File: src/rtl/uart_regbank.sv
// uart_regbank: serial-controlled bank of NUM_REGS byte registers (single and burst access).
// Define UART_REGBANK_ACK_EN to send an ack byte (0xA5 ok / 0xEE error) after write commands.

module uart_rx #(
    parameter int unsigned BIT_RATE = 9600,
    parameter int unsigned CLK_HZ   = 100000000
) (
    input  logic       clk,
    input  logic       resetn,
    input  logic       uart_rxd,
    output logic       uart_rx_break,
    output logic       uart_rx_valid,
    output logic [7:0] uart_rx_data
);
    localparam int unsigned Cpb = CLK_HZ / BIT_RATE;
    localparam int unsigned CW  = $clog2(Cpb + 1);

    typedef enum logic [2:0] {RxIdle, RxStart, RxData, RxStop, RxBreak} rx_state_e;

    rx_state_e     state_q;
    logic [1:0]    sync_q;
    logic [CW-1:0] cnt_q;
    logic [2:0]    bit_q;
    logic [7:0]    shift_q;

    always_ff @(posedge clk or negedge resetn) begin
        if (!resetn) begin
            state_q       <= RxIdle;
            sync_q        <= 2'b11;
            cnt_q         <= '0;
            bit_q         <= '0;
            shift_q       <= '0;
            uart_rx_valid <= 1'b0;
            uart_rx_break <= 1'b0;
            uart_rx_data  <= '0;
        end else begin
            sync_q        <= {sync_q[0], uart_rxd};
            uart_rx_valid <= 1'b0;
            uart_rx_break <= 1'b0;
            cnt_q         <= cnt_q + CW'(1);
            case (state_q)
                RxIdle: begin
                    cnt_q <= '0;
                    if (!sync_q[1]) state_q <= RxStart;
                end
                // Re-check the start bit at its midpoint to reject glitches.
                RxStart: if (cnt_q == CW'(Cpb / 2 - 1)) begin
                    cnt_q   <= '0;
                    bit_q   <= '0;
                    state_q <= sync_q[1] ? RxIdle : RxData;
                end
                RxData: if (cnt_q == CW'(Cpb - 1)) begin
                    cnt_q   <= '0;
                    shift_q <= {sync_q[1], shift_q[7:1]};
                    bit_q   <= bit_q + 3'd1;
                    if (bit_q == 3'd7) state_q <= RxStop;
                end
                RxStop: if (cnt_q == CW'(Cpb - 1)) begin
                    cnt_q <= '0;
                    if (sync_q[1]) begin
                        uart_rx_valid <= 1'b1;
                        uart_rx_data  <= shift_q;
                        state_q       <= RxIdle;
                    end else begin
                        uart_rx_break <= (shift_q == 8'd0);
                        state_q       <= RxBreak;
                    end
                end
                RxBreak: if (sync_q[1]) state_q <= RxIdle;
                default: state_q <= RxIdle;
            endcase
        end
    end
endmodule

module uart_tx #(
    parameter int unsigned BIT_RATE = 9600,
    parameter int unsigned CLK_HZ   = 100000000
) (
    input  logic       clk,
    input  logic       resetn,
    output logic       uart_txd,
    output logic       uart_tx_busy,
    input  logic       uart_tx_en,
    input  logic [7:0] uart_tx_data
);
    localparam int unsigned Cpb = CLK_HZ / BIT_RATE;
    localparam int unsigned CW  = $clog2(Cpb + 1);

    logic [CW-1:0] cnt_q;
    logic [3:0]    bit_q;
    logic [8:0]    shift_q;

    always_ff @(posedge clk or negedge resetn) begin
        if (!resetn) begin
            uart_txd     <= 1'b1;
            uart_tx_busy <= 1'b0;
            cnt_q        <= '0;
            bit_q        <= '0;
            shift_q      <= '0;
        end else if (!uart_tx_busy) begin
            if (uart_tx_en) begin
                uart_tx_busy <= 1'b1;
                uart_txd     <= 1'b0;
                shift_q      <= {1'b1, uart_tx_data};
                cnt_q        <= '0;
                bit_q        <= '0;
            end
        end else if (cnt_q == CW'(Cpb - 1)) begin
            cnt_q <= '0;
            // bit_q counts bit periods already completed; 9 means the stop bit is done.
            if (bit_q == 4'd9) begin
                uart_tx_busy <= 1'b0;
            end else begin
                uart_txd <= shift_q[0];
                shift_q  <= {1'b1, shift_q[8:1]};
                bit_q    <= bit_q + 4'd1;
            end
        end else begin
            cnt_q <= cnt_q + CW'(1);
        end
    end
endmodule

module uart_regbank #(
    parameter int unsigned BIT_RATE       = 9600,
    parameter int unsigned CLK_HZ         = 100000000,
    parameter int unsigned NUM_REGS       = 16,
    parameter int unsigned TIMEOUT_CYCLES = 1000000
) (
    input  logic                  clk,
    input  logic                  reset,
    input  logic                  uart_rxd,
    output logic                  uart_txd,
    output logic [NUM_REGS*8-1:0] reg_out,
    output logic                  busy,
    output logic                  cmd_err
);
    localparam int unsigned TW = $clog2(TIMEOUT_CYCLES + 1);

    typedef enum logic [3:0] {
        StIdle, StWrData, StBwCount, StBwData, StBrCount, StRdSend, StRdWait
`ifdef UART_REGBANK_ACK_EN
        , StAckSend, StAckWait
`endif
    } state_e;

    logic          resetn;
    logic          rx_valid, rx_break, tx_busy;
    logic [7:0]    rx_data;
    state_e        state_q, wr_done;
    logic [4:0]    addr_q, addr_inc;
    logic [7:0]    cnt_q, rd_byte;
    logic [TW-1:0] to_q;
    logic          seen_q, brk_q, tx_en_q, cmd_err_q;
    logic [7:0]    tx_data_q;
    logic [7:0]    regs_q [NUM_REGS];
    logic          addr_ok, to_run, to_abort, in_wait, wr_en, rd_fire, set_err;
`ifdef UART_REGBANK_ACK_EN
    logic          err_cmd_q;
`endif

    assign resetn  = ~reset;
    assign busy    = (state_q != StIdle);
    assign cmd_err = cmd_err_q;

    for (genvar k = 0; k < NUM_REGS; k++) begin : g_out
        assign reg_out[8*k +: 8] = regs_q[k];
    end

    uart_rx #(.BIT_RATE(BIT_RATE), .CLK_HZ(CLK_HZ)) u_rx (
        .clk          (clk),
        .resetn       (resetn),
        .uart_rxd     (uart_rxd),
        .uart_rx_break(rx_break),
        .uart_rx_valid(rx_valid),
        .uart_rx_data (rx_data)
    );

    uart_tx #(.BIT_RATE(BIT_RATE), .CLK_HZ(CLK_HZ)) u_tx (
        .clk         (clk),
        .resetn      (resetn),
        .uart_txd    (uart_txd),
        .uart_tx_busy(tx_busy),
        .uart_tx_en  (tx_en_q),
        .uart_tx_data(tx_data_q)
    );

    always_comb begin
        addr_ok  = {1'b0, addr_q} < 6'(NUM_REGS);
        addr_inc = 5'((6'(addr_q) + 6'd1) % 6'(NUM_REGS));
        rd_byte  = '0;
        for (int k = 0; k < NUM_REGS; k++) begin
            if (addr_q == 5'(k)) rd_byte = regs_q[k];
        end
        to_run   = (state_q == StWrData) || (state_q == StBwCount) ||
                   (state_q == StBwData) || (state_q == StBrCount);
        to_abort = to_run && (to_q == TW'(TIMEOUT_CYCLES)) && !rx_valid && !rx_break;
        wr_en    = rx_valid && ((state_q == StWrData) || (state_q == StBwData));
        rd_fire  = (state_q == StRdSend) && !tx_busy && !rx_break;
        set_err  = ((wr_en || rd_fire) && !addr_ok) || to_abort;
`ifdef UART_REGBANK_ACK_EN
        in_wait  = (state_q == StRdWait) || (state_q == StAckWait);
        wr_done  = StAckSend;
`else
        in_wait  = (state_q == StRdWait);
        wr_done  = StIdle;
`endif
    end

    always_ff @(posedge clk or posedge reset) begin
        if (reset) begin
            state_q   <= StIdle;
            addr_q    <= '0;
            cnt_q     <= '0;
            to_q      <= '0;
            seen_q    <= 1'b0;
            brk_q     <= 1'b0;
            tx_en_q   <= 1'b0;
            tx_data_q <= '0;
            cmd_err_q <= 1'b0;
            for (int k = 0; k < NUM_REGS; k++) regs_q[k] <= '0;
`ifdef UART_REGBANK_ACK_EN
            err_cmd_q <= 1'b0;
`endif
        end else begin
            tx_en_q <= 1'b0;
            if (rx_valid || state_q == StIdle) to_q <= '0;
            else if (to_run) to_q <= to_q + TW'(1);
            if (wr_en) begin
                for (int k = 0; k < NUM_REGS; k++) begin
                    if (addr_q == 5'(k)) regs_q[k] <= rx_data;
                end
            end
            if (set_err) cmd_err_q <= 1'b1;
`ifdef UART_REGBANK_ACK_EN
            if (state_q == StIdle) err_cmd_q <= 1'b0;
            else if (set_err) err_cmd_q <= 1'b1;
`endif
            if (rx_break && !in_wait) begin
                state_q <= StIdle;
            end else if (to_abort) begin
                state_q <= (state_q == StBrCount) ? StIdle : wr_done;
            end else begin
                case (state_q)
                    StIdle: if (rx_valid) begin
                        addr_q <= rx_data[4:0];
                        case (rx_data[7:5])
                            3'b010: state_q <= StWrData;
                            3'b011: begin
                                cnt_q   <= 8'd1;
                                state_q <= StRdSend;
                            end
                            3'b100: state_q <= StBwCount;
                            3'b101: state_q <= StBrCount;
                            3'b111: cmd_err_q <= 1'b0;
                            default: cmd_err_q <= 1'b1;
                        endcase
                    end
                    StWrData: if (rx_valid) state_q <= wr_done;
                    StBwCount: if (rx_valid) begin
                        cnt_q   <= rx_data;
                        state_q <= (rx_data == 8'd0) ? StIdle : StBwData;
                    end
                    StBwData: if (rx_valid) begin
                        addr_q <= addr_inc;
                        cnt_q  <= cnt_q - 8'd1;
                        if (cnt_q == 8'd1) state_q <= wr_done;
                    end
                    StBrCount: if (rx_valid) begin
                        cnt_q   <= rx_data;
                        state_q <= (rx_data == 8'd0) ? StIdle : StRdSend;
                    end
                    StRdSend: if (rd_fire) begin
                        tx_en_q   <= 1'b1;
                        tx_data_q <= rd_byte;
                        seen_q    <= 1'b0;
                        brk_q     <= 1'b0;
                        state_q   <= StRdWait;
                    end
                    // A break here is remembered so the frame in flight completes first.
                    StRdWait: begin
                        if (rx_break) brk_q <= 1'b1;
                        if (tx_busy) begin
                            seen_q <= 1'b1;
                        end else if (seen_q) begin
                            cnt_q   <= cnt_q - 8'd1;
                            addr_q  <= addr_inc;
                            state_q <= (brk_q || rx_break || cnt_q == 8'd1) ? StIdle : StRdSend;
                        end
                    end
`ifdef UART_REGBANK_ACK_EN
                    StAckSend: if (!tx_busy) begin
                        tx_en_q   <= 1'b1;
                        tx_data_q <= err_cmd_q ? 8'hEE : 8'hA5;
                        seen_q    <= 1'b0;
                        state_q   <= StAckWait;
                    end
                    StAckWait: begin
                        if (tx_busy) seen_q <= 1'b1;
                        else if (seen_q) state_q <= StIdle;
                    end
`endif
                    default: state_q <= StIdle;
                endcase
            end
        end
    end
endmodule

File: config.mk
export PLATFORM = asap7
export DESIGN_NAME = uart_regbank
export DESIGN_NICKNAME = d
export VERILOG_FILES = /design/src/rtl/uart_regbank.sv
export SDC_FILE = /design/constraint.sdc
export NUM_CORES = 1
export LEC_CHECK = 0
export BUFFER_PORTS_ARGS = -buffer_cell BUFx4_ASAP7_75t_R
export CAP_MARGIN = 20
export CORE_UTILIZATION = 61
export CORNER = TC
export CTS_BUF_LIST = BUFx8_ASAP7_75t_R BUFx16f_ASAP7_75t_R
export DETAILED_ROUTE_END_ITERATION = 6
export GPL_TIMING_DRIVEN = 0
export HOLD_SLACK_MARGIN = 5.0
export PLACE_DENSITY = 0.88
export REMOVE_ABC_BUFFERS = 1
export SYNTH_ARGS = -nofsm -noshare
export SYNTH_HDL_FRONTEND = slang
export SYNTH_HIERARCHICAL = 1
export SYNTH_MINIMUM_KEEP_SIZE = 0
export SYNTH_SLANG_ARGS = --single-unit
File: constraint.sdc
# times in ps, capacitances in fF
create_clock -name clk -period 1000 [get_ports clk]
set_input_delay 0 -clock clk [delete_from_list [all_inputs] [get_ports clk]]
set_output_delay 0 -clock clk [all_outputs]
set_load 3 [all_outputs]
==> results of run 1 <==
cell usage after synthesis (all sizes together) (4+ instances only):
library cell,count,share of area
AO21,51,0.022
NOR2,23,0.011
OR2,30,0.014
AND2,24,0.011
OR3,57,0.025
BUF,93,0.041
AO22,8,0.0053
XOR2,7,0.0056
OR4,23,0.012
AO221,4,0.0030
INV,227,0.050
AND3,58,0.025
AND5,4,0.0032
DFFASRHQN,245,0.46
AOI21,18,0.011
OAI21,35,0.020
OA22,12,0.0088
OA21,190,0.097
OA222,19,0.017
OA211,28,0.016
NAND2,210,0.092
XNOR2,9,0.0074
AO32,15,0.0088
OR5,13,0.0076
AND4,20,0.010
worst register-to-register path: stages (launching register included):
cell         delay [ps]
DFFASRHQNx1         173
INVx1               132
OR2x2                56
OR4x1                81
INVx1                75
OA21x2               35
OA211x2              29
AND3x1               28
AOI21x1              10
routing by layer:
layer,wire [microns],vias up
M3,2200,1216
M2,1290,7894
M7,0,-
M6,0,0
M4,547,135
M1,-,5217
M5,122,0
power by group:
| part | switching, W | internal [W] | total, W |
|---|---|---|---|
| Clock | 0.000101 | 0.000111 | 0.000212 |
| Combinational | 0.0000130 | 0.00000277 | 0.0000159 |
| Sequential | 0.000000131 | 0.000157 | 0.000158 |
stage by stage:
stage,worst slack [ps],std cells,power (W),util
after floorplan,66.7,1588,0.000173,-
after detailed placement,395,1857,0.000176,0.689
after CTS,391,1917,0.000385,0.711
after global placement,-203,1853,0.000174,0.684
after global routing,363,1917,0.000396,0.711
final,377,1917,0.000386,0.711
worst max path at each step:
stage / startpoint / end / slack (ps) / depth (start not counted)
2_1_floorplan: reset / u_rx/sync_q[0] / 67 / 1
3_3_place_gp: reset / u_tx/uart_txd / -203 / 2
3_5_place_dp: u_tx/uart_tx_busy / tx_data_q[6] / 395 / 8
4_1_cts: u_tx/uart_tx_busy / tx_data_q[6] / 391 / 8
5_1_grt: u_tx/uart_tx_busy / tx_data_q[6] / 363 / 8
6_report: u_tx/uart_tx_busy / tx_data_q[6] / 377 / 8
cell families (layout without fill, tap and decap cells):
family | count (synthesis) | after routing
AOI/OAI and AO/OA | 389 | 389
xor gates and xnor gates | 16 | 16
buffers and inverters | 320 | 424
DFF | 245 | 245
other | 3 | 245
and+or+nand+nor | 466 | 466
area by class of cell:
cell class / instances / area share
Tap cell: 132 / 0.0168
Clock buffer: 32 / 0.0245
Tie cell: 245 / 0.0469
Inverter: 227 / 0.0440
Timing Repair Buffer: 147 / 0.0697
Clock inverter: 18 / 0.00357
Multi-Input combinational cell: 871 / 0.388
Sequential cell: 245 / 0.406
timing repair:
item                      in CTS  in global routing
hold endpoints to repair      78                  0
gates resized for setup        0                  0
hold buffers                  10                  0
state kept, by name (all words and copies together) (netlist names), 2 cells and up:
name and cells:
u_tx/cnt_q 14, u_tx/bit_q 4, u_rx/state_q 3, u_rx/cnt_q 14, u_rx/bit_q 3, tx_data_q 8, cnt_q 8, u_rx/uart_rx_data 8
u_rx/shift_q 8, u_rx/sync_q 2, reg_out 128, u_tx/shift_q 9, state_q 3, addr_q 5, to_q 20
==> results.rst, run 1 <==
.. list-table::
   :header-rows: 1

   * - Metric
     - Value
   * - Residual DRC count
     - 0
   * - Total CTS buffers
     - 29
   * - Critical path buffer and inverter count
     - 2
   * - GRT Max-Usage Layer
     - M2
   * - Worst flop-to-flop path endpoint
     - tx_data_q[6]
   * - Number of DRC markers in iteration 0
     - 392
   * - Clock insertion delay at the later pin of the skew report
     - 85 ps
   * - Setup-failing EPs final
     - 0
   * - Synthesized-area fraction occupied by xor and xnor cells
     - 0.0130
   * - Initial core utilization
     - 0.622
   * - Number of cells produced by synthesis
     - 1439
   * - Crit path required time
     - 1078 ps
   * - Dominant delay contributor by cell family on the critical path
     - buffers and inverters
   * - Total of fill cells in the finished design
     - 1562
   * - Routing usage on M4
     - 0.0221
   * - Flops & latches, synth
     - 245
   * - Share of final-layout standard cells stronger than drive strength 1
     - 0.289
   * - Longest Clk Path Bufs
     - 3
   * - Tightest hold margin
     - 12.0 ps
   * - Cell count of the worst reg-to-reg path
     - 8
   * - Sinks on the clock net
     - 245
   * - Pleak
     - 202 nW
   * - Count of distinct cell types in the synthesized netlist
     - 49
   * - Worst setup skew after layout
     - 6.39 ps
   * - Cell area after layout
     - 229 sq um
   * - Crit path capture type
     - flop
   * - Area share of fa/ha/maj cells after synthesis
     - 0
   * - Category of the most critical setup path
     - reg2reg
   * - Clock-pin slew on the worst setup and hold paths
     - 15 ps
   * - Antenna diode count
     - 0
   * - Maximum ir drop on the vdd rail
     - 0.000762 V
   * - Placement-stage cell area
     - 221 sq um
   * - Power per cell area
     - 1690 nW/um^2
   * - Multi-input logic area
     - 88.7 sq um
   * - First drt pass iteration count
     - 4
   * - Core Footprint
     - 321 sq um
   * - Most used cell along the critical path
     - INVx1
   * - Simple logic cell fraction of the synthesized area
     - 0.214
   * - Mapped Avg Cell Area
     - 0.139 sq um
   * - Last weighted congestion value of the routability-driven placer
     - 0.573
   * - Cell chosen for the clock root
     - BUFx8
   * - Overall track demand over capacity in global routing
     - 0.122
   * - Outcome
     - complete, no violations
   * - Global-route M2 utilization
     - 0.287
   * - CP peak stage delay
     - 173 ps
   * - Slew margin rel.
     - 0.130
   * - Commonest cells after routing, fill and taps aside
     - DFFASRHQNx1, TIEHIx1, INVx1, NAND2x1, OA21x2
   * - Via count of the first global-routing pass
     - 13000
   * - Per-cell via count in the routed design
     - 7.54
   * - Synthesis-to-finish area growth
     - 14.3%
   * - Routed WL per cell
     - 2.17 microns
   * - Max H-tree Level
     - 1
   * - Total area of sequential cells
     - 92.9 sq um
   * - Hold WC Path Type
     - in2reg
   * - Combinational family with the most area after synthesis
     - compound AO/OA/AOI/OAI gates
   * - Number of slew-limit violations in the final report
     - 0
   * - Count of boundary I/O pins
     - 134
   * - Primary FF master, synth
     - DFFASRHQNx1
   * - Post-CTS repair timing setup buffer count
     - 0
   * - Accumulated negative setup slack
     - 0 ps
   * - Number of max-cap violations
     - 0
   * - Antenna viol nets, final
     - 0
   * - Sequential share of the synthesized area
     - 0.465
   * - Final Hold Viols
     - 0
   * - Post-synthesis instance area
     - 200 sq um
   * - Final clock period utilization by the worst path
     - 0.623
   * - Detailed-route via count
     - 14500
   * - Setup repair after global routing missed its margin
     - false
   * - Clock tree from TritonCTS
     - built
   * - Origin of the worst min-delay path
     - uart_rxd
   * - Largest net degree at the start of global routing
     - 61
   * - Total global routing overflow
     - 0
   * - End of the worst hold path
     - u_rx/sync_q[0]
   * - Setup crit start kind
     - flop
   * - Wirelength, routed
     - 4160 microns
   * - Cell breakdown of the critical path
     - INVx1 -> OR2x2 -> OR4x1 -> INVx1 -> OA21x2 -> OA211x2 -> AND3x1 -> AOI21x1
   * - Final min period
     - 623 ps
   * - Worst reg2reg setup slack
     - 377 ps
   * - Layout Nets
     - 1769
   * - Number of core rows
     - 66
   * - Chip Width
     - 20.1 microns
   * - Worst-margin pin slew
     - 278 ps
   * - Startpoint of the most critical register-to-register path
     - u_tx/uart_tx_busy
   * - Share of synthesized flip-flops with an asynchronous set or reset
     - 1.00
   * - Total Die Area
     - 404 sq um
   * - Wire length of the first global-routing pass
     - 6580 microns
   * - WP data arrival
     - 701 ps
   * - Number of cells on the worst hold path
     - 6
   * - M3 routing resource usage after global routing
     - 0.263
   * - Height of the die
     - 20.1 microns
   * - Post-DP HPWL
     - 2900 microns
   * - Upper clock frequency limit
     - 1610 MHz
   * - Critical Path Slowest Stage Cell
     - DFFASRHQNx1
   * - Count of port buffers added during placement
     - 133
   * - Total of warnings raised by yosys
     - 34
   * - Synthesized-area fraction occupied by ao, oa, aoi and oai cells
     - 0.217
   * - Critical path peak fanout
     - 33
Note: power is estimated with default switching activity, not from simulation.
==> inputs of run 2 (changes only) <==
CORE_UTILIZATION = 55   (was 61)
PLACE_DENSITY = 0.84   (was 0.88)
clock period = 500 ps   (was 1000 ps; I/O delays follow)
==> run 2 against run 1 <==
Clock-buffer cell count rose by 2. Global-route usage fell by 0.66 points. Critical path depth fell by 4. Clock power rose by 110%. Combinational power rose by 100%. Largest power group unchanged. Highest routed layer is now M7.
==> results.rst, run 2 (synthesis results as in run 1) <==
.. list-table::
   :header-rows: 1

   * - Metric
     - Value
   * - Hold WC Path Type
     - in2reg
   * - Cell chosen for the clock root
     - BUFx8
   * - Initial core utilization
     - 0.556 (-0.0655)
   * - Number of DRC markers in iteration 0
     - 404 (+3.1%)
   * - Total global routing overflow
     - 0 (unchanged)
   * - Total Die Area
     - 444 sq um (+9.8%)
   * - Overall track demand over capacity in global routing
     - 0.116 (-0.00658)
   * - Clock-pin slew on the worst setup and hold paths
     - 15 ps (about the same)
   * - Worst reg2reg setup slack
     - 49 ps (-329 ps)
   * - Detailed-route via count
     - 14600 (+1.1%)
   * - Commonest cells after routing, fill and taps aside
     - DFFASRHQNx1, TIEHIx1, INVx1, NAND2x1, OA21x2
   * - Final clock period utilization by the worst path
     - 0.903 (+0.280)
   * - Cell count of the worst reg-to-reg path
     - 4 (-4)
   * - Sinks on the clock net
     - 245 (unchanged)
   * - Slew margin rel.
     - 0.385 (+0.255)
   * - Longest Clk Path Bufs
     - 3 (unchanged)
   * - End of the worst hold path
     - u_rx/sync_q[0]
   * - Dominant delay contributor by cell family on the critical path
     - simple AND/OR/NAND/NOR gates
   * - Number of cells on the worst hold path
     - 6 (unchanged)
   * - Power per cell area
     - 3410 nW/um^2 (+100%)
   * - Cell area after layout
     - 230 sq um (+0.51%)
   * - Placed cell count
     - 1865 (+0.43%)
   * - Number of slew-limit violations in the final report
     - 0 (unchanged)
   * - WP data arrival
     - 515 ps (-186 ps)
   * - Wire length of the first global-routing pass
     - 6710 microns (+2.0%)
   * - Synthesis-to-finish area growth
     - 14.9%
   * - Largest net degree at the start of global routing
     - 62 (+1.6%)
   * - Core Footprint
     - 359 sq um (+12%)
   * - Count of port buffers added during placement
     - 133 (unchanged)
   * - Height of the die
     - 21.1 microns (+4.8%)
   * - First drt pass iteration count
     - 4 (unchanged)
   * - Setup-failing EPs final
     - 0 (unchanged)
   * - Layout Nets
     - 1775 (+0.34%)
   * - Clock insertion delay at the later pin of the skew report
     - 84 ps (about the same)
   * - Startpoint of the most critical register-to-register path
     - addr_q[2]
   * - Accumulated negative setup slack
     - 0 ps (unchanged)
   * - Clock tree from TritonCTS
     - built
   * - Category of the most critical setup path
     - reg2reg
   * - Placement-stage cell area
     - 222 sq um (+0.16%)
   * - Crit path capture type
     - flop
   * - Origin of the worst min-delay path
     - uart_rxd
   * - Count of placed standard cells in the final layout, fillers left out
     - 1930 (+0.68%)
   * - Worst-case setup margin in the final layout
     - 48.5 ps (-329 ps)
   * - Crit path required time
     - 563 ps (-515 ps)
   * - Number of max-cap violations
     - 0 (unchanged)
   * - Critical path peak fanout
     - 23 (-30%)
   * - Worst setup timing slack at the placement stage
     - -97.5 ps (-492 ps)
   * - Per-cell via count in the routed design
     - 7.57 (+0.40%)
   * - Setup repair after global routing missed its margin
     - false
   * - Upper clock frequency limit
     - 2210 MHz (+38%)
   * - Chip Width
     - 21.1 microns (+4.8%)
   * - Cell breakdown of the critical path
     - NAND2x1 -> OR3x1 -> OR2x2 -> OA21x2
   * - Outcome
     - complete, no violations
   * - Tightest hold margin
     - 12.5 ps (+0.488 ps)
   * - Wirelength, routed
     - 4280 microns (+2.8%)
   * - Post-DP HPWL
     - 2970 microns (+2.6%)
   * - Final min period
     - 451 ps (-171 ps)
   * - Total CTS buffers
     - 29 (unchanged)
   * - Residual DRC count
     - 0 (unchanged)
   * - Max H-tree Level
     - 1 (unchanged)
   * - Share of final-layout standard cells stronger than drive strength 1
     - 0.293 (+0.00366)
   * - Worst flop-to-flop path endpoint
     - reg_out[82]
   * - Count of boundary I/O pins
     - 134 (unchanged)
   * - Largest register FFs
     - 128 (unchanged)
   * - Antenna viol nets, final
     - 0 (unchanged)
   * - Final Hold Viols
     - 0 (unchanged)
   * - Antenna diode count
     - 0 (unchanged)
   * - Last weighted congestion value of the routability-driven placer
     - 0.575 (+0.42%)
   * - Number of core rows
     - 70 (+6.1%)
   * - Worst setup skew after layout
     - 6.21 ps (-0.189 ps)
   * - Critical Path Slowest Stage Cell
     - OR3x1
   * - CP peak stage delay
     - 109 ps (-64 ps)
   * - Critical path buffer and inverter count
     - 0 (-2)
   * - Pleak
     - 204 nW (+1.1%)
   * - Setup crit start kind
     - flop
   * - Worst-margin pin slew
     - 197 ps (-81.7 ps)
   * - Maximum ir drop on the vdd rail
     - 0.00182 V (+140%)
   * - Routed WL per cell
     - 2.22 microns (+2.1%)
   * - Via count of the first global-routing pass
     - 13200 (+2.0%)
## run 2: cell types whose count changed in the layout (fill, tap and decap cells not counted)
cell and delta:
BUFx24 +1, INVx3 +1, BUFx8 +2, BUFx16f -1, INVx1 -3, INVx2 -1
BUFx6f +1, BUFx3 +5
## run 2: through the flow
stage,total power [W],util
floorplan,0.000346,-
global placement,0.000348,0.612
detailed placement,0.000353,0.617
CTS,0.000783,0.638
global route,0.000806,0.639
finish,0.000783,0.639
## run 2: worst max-delay path by stage
stage                            from        endpoint  cells past startpoint  slack (ps)
floorplan                       reset  u_rx/sync_q[0]                      1        -433
global placement                reset   u_tx/uart_txd                      2        -691
detailed placement  u_tx/uart_tx_busy    tx_data_q[6]                      8         -97
CTS                 u_tx/uart_tx_busy    tx_data_q[6]                      8           3
global route                addr_q[2]     reg_out[82]                      4          42
finish                      addr_q[2]     reg_out[82]                      4          49
## run 2: worst min-delay path: cells and delay by family
kind,cells,cell delay (ps)
buf+inv,6,109
## run 2: layout make-up
class | instances | area [sq um]
Sequential cell | 245 | 92.9
Multi-Input combinational cell | 871 | 88.7
Inverter | 227 | 10.1
Clock inverter | 15 | 0.685
Timing Repair Buffer | 153 | 16.6
Fill cell | 1787 | 130
Tap cell | 140 | 4.08
Tie cell | 245 | 10.7
Clock buffer | 34 | 5.95
## run 2: power breakdown
| group | total (W) | switching (W) | leakage [nW] | internal (W) |
|---|---|---|---|---|
| clock network | 0.000436 | 0.000202 | 8.55 | 0.000235 |
| logic | 0.0000319 | 0.0000259 | 161 | 0.00000586 |
| registers | 0.000315 | 0.000000292 | 34.6 | 0.000315 |
## run 2: routing by layer
metal | routed length (microns) | GRT usage
M2 | 1340 | 0.267
M3 | 2190 | 0.242
M4 | 594 | 0.0284
M5 | 152 | 0.0278
M6 | 3 | 0
M7 | 4 | 0.00103
## run 2: what timing repair did
action | in CTS | in global routing
endpoints found under the hold margin | 185 | 0
hold buffers | 10 | 0
gates resized for setup | 1 | 0
setup endpoints to repair | 23 | 1
setup buffers | 1 | 5
==> inputs of run 3 (changes only) <==
==> constraint.sdc (replaced) <==
# times in ps, capacitances in fF
create_clock -name clk -period 500 [get_ports clk]
set_input_delay 25 -clock clk [delete_from_list [all_inputs] [get_ports clk]]
set_output_delay 25 -clock clk [all_outputs]
set_load 3 [all_outputs]
==> run 3 against run 2 <==
Cell count is essentially flat. Global-route usage is essentially flat. First-iteration DRC count shrank 5.0%. Combinational power is essentially flat. Non-clock buffer count shrank 1. Sequential share of layout area is essentially flat. Via count is essentially flat.
==> results.rst, run 3 (synthesis results as in run 1) <==
.. list-table::
   :header-rows: 1

   * - Metric
     - Value
   * - Final clock period utilization by the worst path
     - 0.905 (+0.00166)
   * - Share of final-layout standard cells stronger than drive strength 1
     - 0.292 (-0.000395)
   * - Worst-margin pin slew
     - 199 ps (+2.06 ps)
   * - Longest Clk Path Bufs
     - 3 (unchanged)
   * - Setup-failing EPs final
     - 0 (unchanged)
   * - Category of the most critical setup path
     - reg2reg
   * - Hold WC Path Type
     - in2reg
   * - Cell area after layout
     - 230 sq um (about the same)
   * - Antenna diode count
     - 0 (unchanged)
   * - WP data arrival
     - 516 ps (about the same)
   * - Crit path required time
     - 564 ps (about the same)
   * - Routed WL per cell
     - 2.22 microns (about the same)
   * - Total Die Area
     - 444 sq um (unchanged)
   * - Count of boundary I/O pins
     - 134 (unchanged)
   * - Power per cell area
     - 3410 nW/um^2 (about the same)
   * - Upper clock frequency limit
     - 2210 MHz (-0.18%)
   * - Routed length on M2
     - 1340 microns (-0.30%)
   * - Core Footprint
     - 359 sq um (unchanged)
   * - Commonest cells after routing, fill and taps aside
     - DFFASRHQNx1, TIEHIx1, INVx1, NAND2x1, OA21x2
   * - Synthesis-to-finish area growth
     - 14.9% (about the same)
   * - Final min period
     - 452 ps (+0.828 ps)
   * - Layout Nets
     - 1774 (-0.056%)
   * - Per-cell via count in the routed design
     - 7.58 (+0.13%)
   * - Outcome
     - complete, no violations
   * - Post-DP HPWL
     - 2970 microns (unchanged)
   * - Number of slew-limit violations in the final report
     - 0 (unchanged)
   * - Largest register FFs
     - 128 (unchanged)
   * - Clock tree from TritonCTS
     - built
   * - M3 routing resource usage after global routing
     - 0.242 (-0.000274)
   * - Clock-pin slew on the worst setup and hold paths
     - 15 ps (about the same)
   * - Residual DRC count
     - 0 (unchanged)
   * - Accumulated negative setup slack
     - 0 ps (unchanged)
   * - Detailed-route via count
     - 14600 (+0.082%)
   * - Placed cell count
     - 1865 (unchanged)
   * - Wirelength, routed
     - 4280 microns (-0.12%)
   * - CP peak stage delay
     - 110 ps (about the same)
   * - Final Hold Viols
     - 0 (unchanged)
   * - Overall track demand over capacity in global routing
     - 0.116 (about the same)
   * - Global-route M2 utilization
     - 0.267 (about the same)
   * - Wire length of the first global-routing pass
     - 6700 microns (about the same)
   * - Initial core utilization
     - 0.556 (unchanged)
   * - Placement-stage cell area
     - 222 sq um (unchanged)
   * - Total CTS buffers
     - 29 (unchanged)
   * - Critical path peak fanout
     - 23 (unchanged)
   * - Cell chosen for the clock root
     - BUFx8
   * - GRT Max-Usage Layer
     - M2
   * - Worst setup skew after layout
     - 6.32 ps (+0.115 ps)
   * - Routed wl M3
     - 2180 microns (-0.27%)
   * - Power Total
     - 0.000784 W (about the same)
   * - Sinks on the clock net
     - 245 (unchanged)
   * - First drt pass iteration count
     - 4 (unchanged)
   * - Cell breakdown of the critical path
     - NAND2x1 -> OR3x1 -> OR2x2 -> OA21x2
   * - Setup repair after global routing missed its margin
     - false
   * - Via count of the first global-routing pass
     - 13200 (-0.11%)
   * - Antenna viol nets, final
     - 0 (unchanged)
   * - Clock insertion delay at the later pin of the skew report
     - 85 ps (about the same)
   * - Max H-tree Level
     - 1 (unchanged)
   * - Number of max-cap violations
     - 0 (unchanged)
   * - Last weighted congestion value of the routability-driven placer
     - 0.575 (unchanged)
   * - Fraction of the core area covered by cells at the end of the flow
     - 0.639 (about the same)
   * - Routing usage on M4
     - 0.0284 (unchanged)
   * - Setup crit start kind
     - flop
   * - Count of port buffers added during placement
     - 133 (unchanged)
   * - Critical Path Slowest Stage Cell
     - OR3x1
   * - Pleak
     - 204 nW (about the same)
   * - Chip Width
     - 21.1 microns (unchanged)
   * - Crit path capture type
     - flop
   * - Number of core rows
     - 70 (unchanged)
   * - Largest net degree at the start of global routing
     - 62 (unchanged)
   * - Count of placed standard cells in the final layout, fillers left out
     - 1929 (-0.052%)
   * - Height of the die
     - 21.1 microns (unchanged)
   * - Routed M4 length
     - 599 microns (+0.84%)
   * - Maximum ir drop on the vdd rail
     - 0.00182 V (+0.12%)
   * - Total global routing overflow
     - 0 (unchanged)
   * - Slew margin rel.
     - 0.379 (-0.00643)
   * - Number of DRC markers in iteration 0
     - 384 (-5.0%)
-- run 3: final timing paths --
check	start	endpoint	slack [ps]	cells past startpoint
max in group asynchronous	reset	u_tx/shift_q[3]	359	8
worst min-delay path	uart_rxd	u_rx/sync_q[0]	20	5
worst max-delay path	addr_q[2]	reg_out[82]	48	4
worst min register to register	u_rx/sync_q[0]	u_rx/sync_q[1]	50	1
worst max register to register	addr_q[2]	reg_out[82]	48	4
min in group asynchronous	reset	u_rx/sync_q[1]	23	6
-- run 3: stage by stage --
step	hold slack, ps	worst slack [ps]
after floorplan	14.6	-458
after global placement	37.6	-716
after detailed placement	37.6	-97.5
after CTS	14.4	2.59
after global routing	14.7	42.4
final	19.6	47.7
-- run 3: repair_timing --
item	CTS	global route
gates resized for setup	1	0
hold buffers	9	0
setup endpoints to repair	23	1
setup buffers	1	5
hold endpoints to repair	29	0
-- run 3: power breakdown --
part           switching [W]  internal [W]   total, W
clock               0.000202      0.000235   0.000437
combinational      0.0000258    0.00000576  0.0000317
sequential       0.000000295      0.000315   0.000315
total               0.000228      0.000555   0.000784
-- run 3: layer usage --
| metal | share of wire | up-vias |
|---|---|---|
| M1 | - | 5225 |
| M2 | 0.31 | 8004 |
| M3 | 0.51 | 1211 |
| M4 | 0.14 | 187 |
| M5 | 0.036 | 2 |
| M6 | 0 | 2 |
| M7 | 0.00094 | - |
-- run 3: cell type report --
type	count	area [sq um]
Fill cell	1786	130
Inverter	227	10.1
Tap cell	140	4.08
Multi-Input combinational cell	871	88.7
Tie cell	245	10.7
Sequential cell	245	92.9
Clock inverter	15	0.685
Timing Repair Buffer	152	16.6
Clock buffer	34	5.95
-- run 3: worst max-delay path: cells and delay by family (launching register included) --
| family | cells | cell delay (ps) |
|---|---|---|
| flops | 1 | 103 |
| compound gates | 1 | 35 |
| simple gates | 3 | 287 |
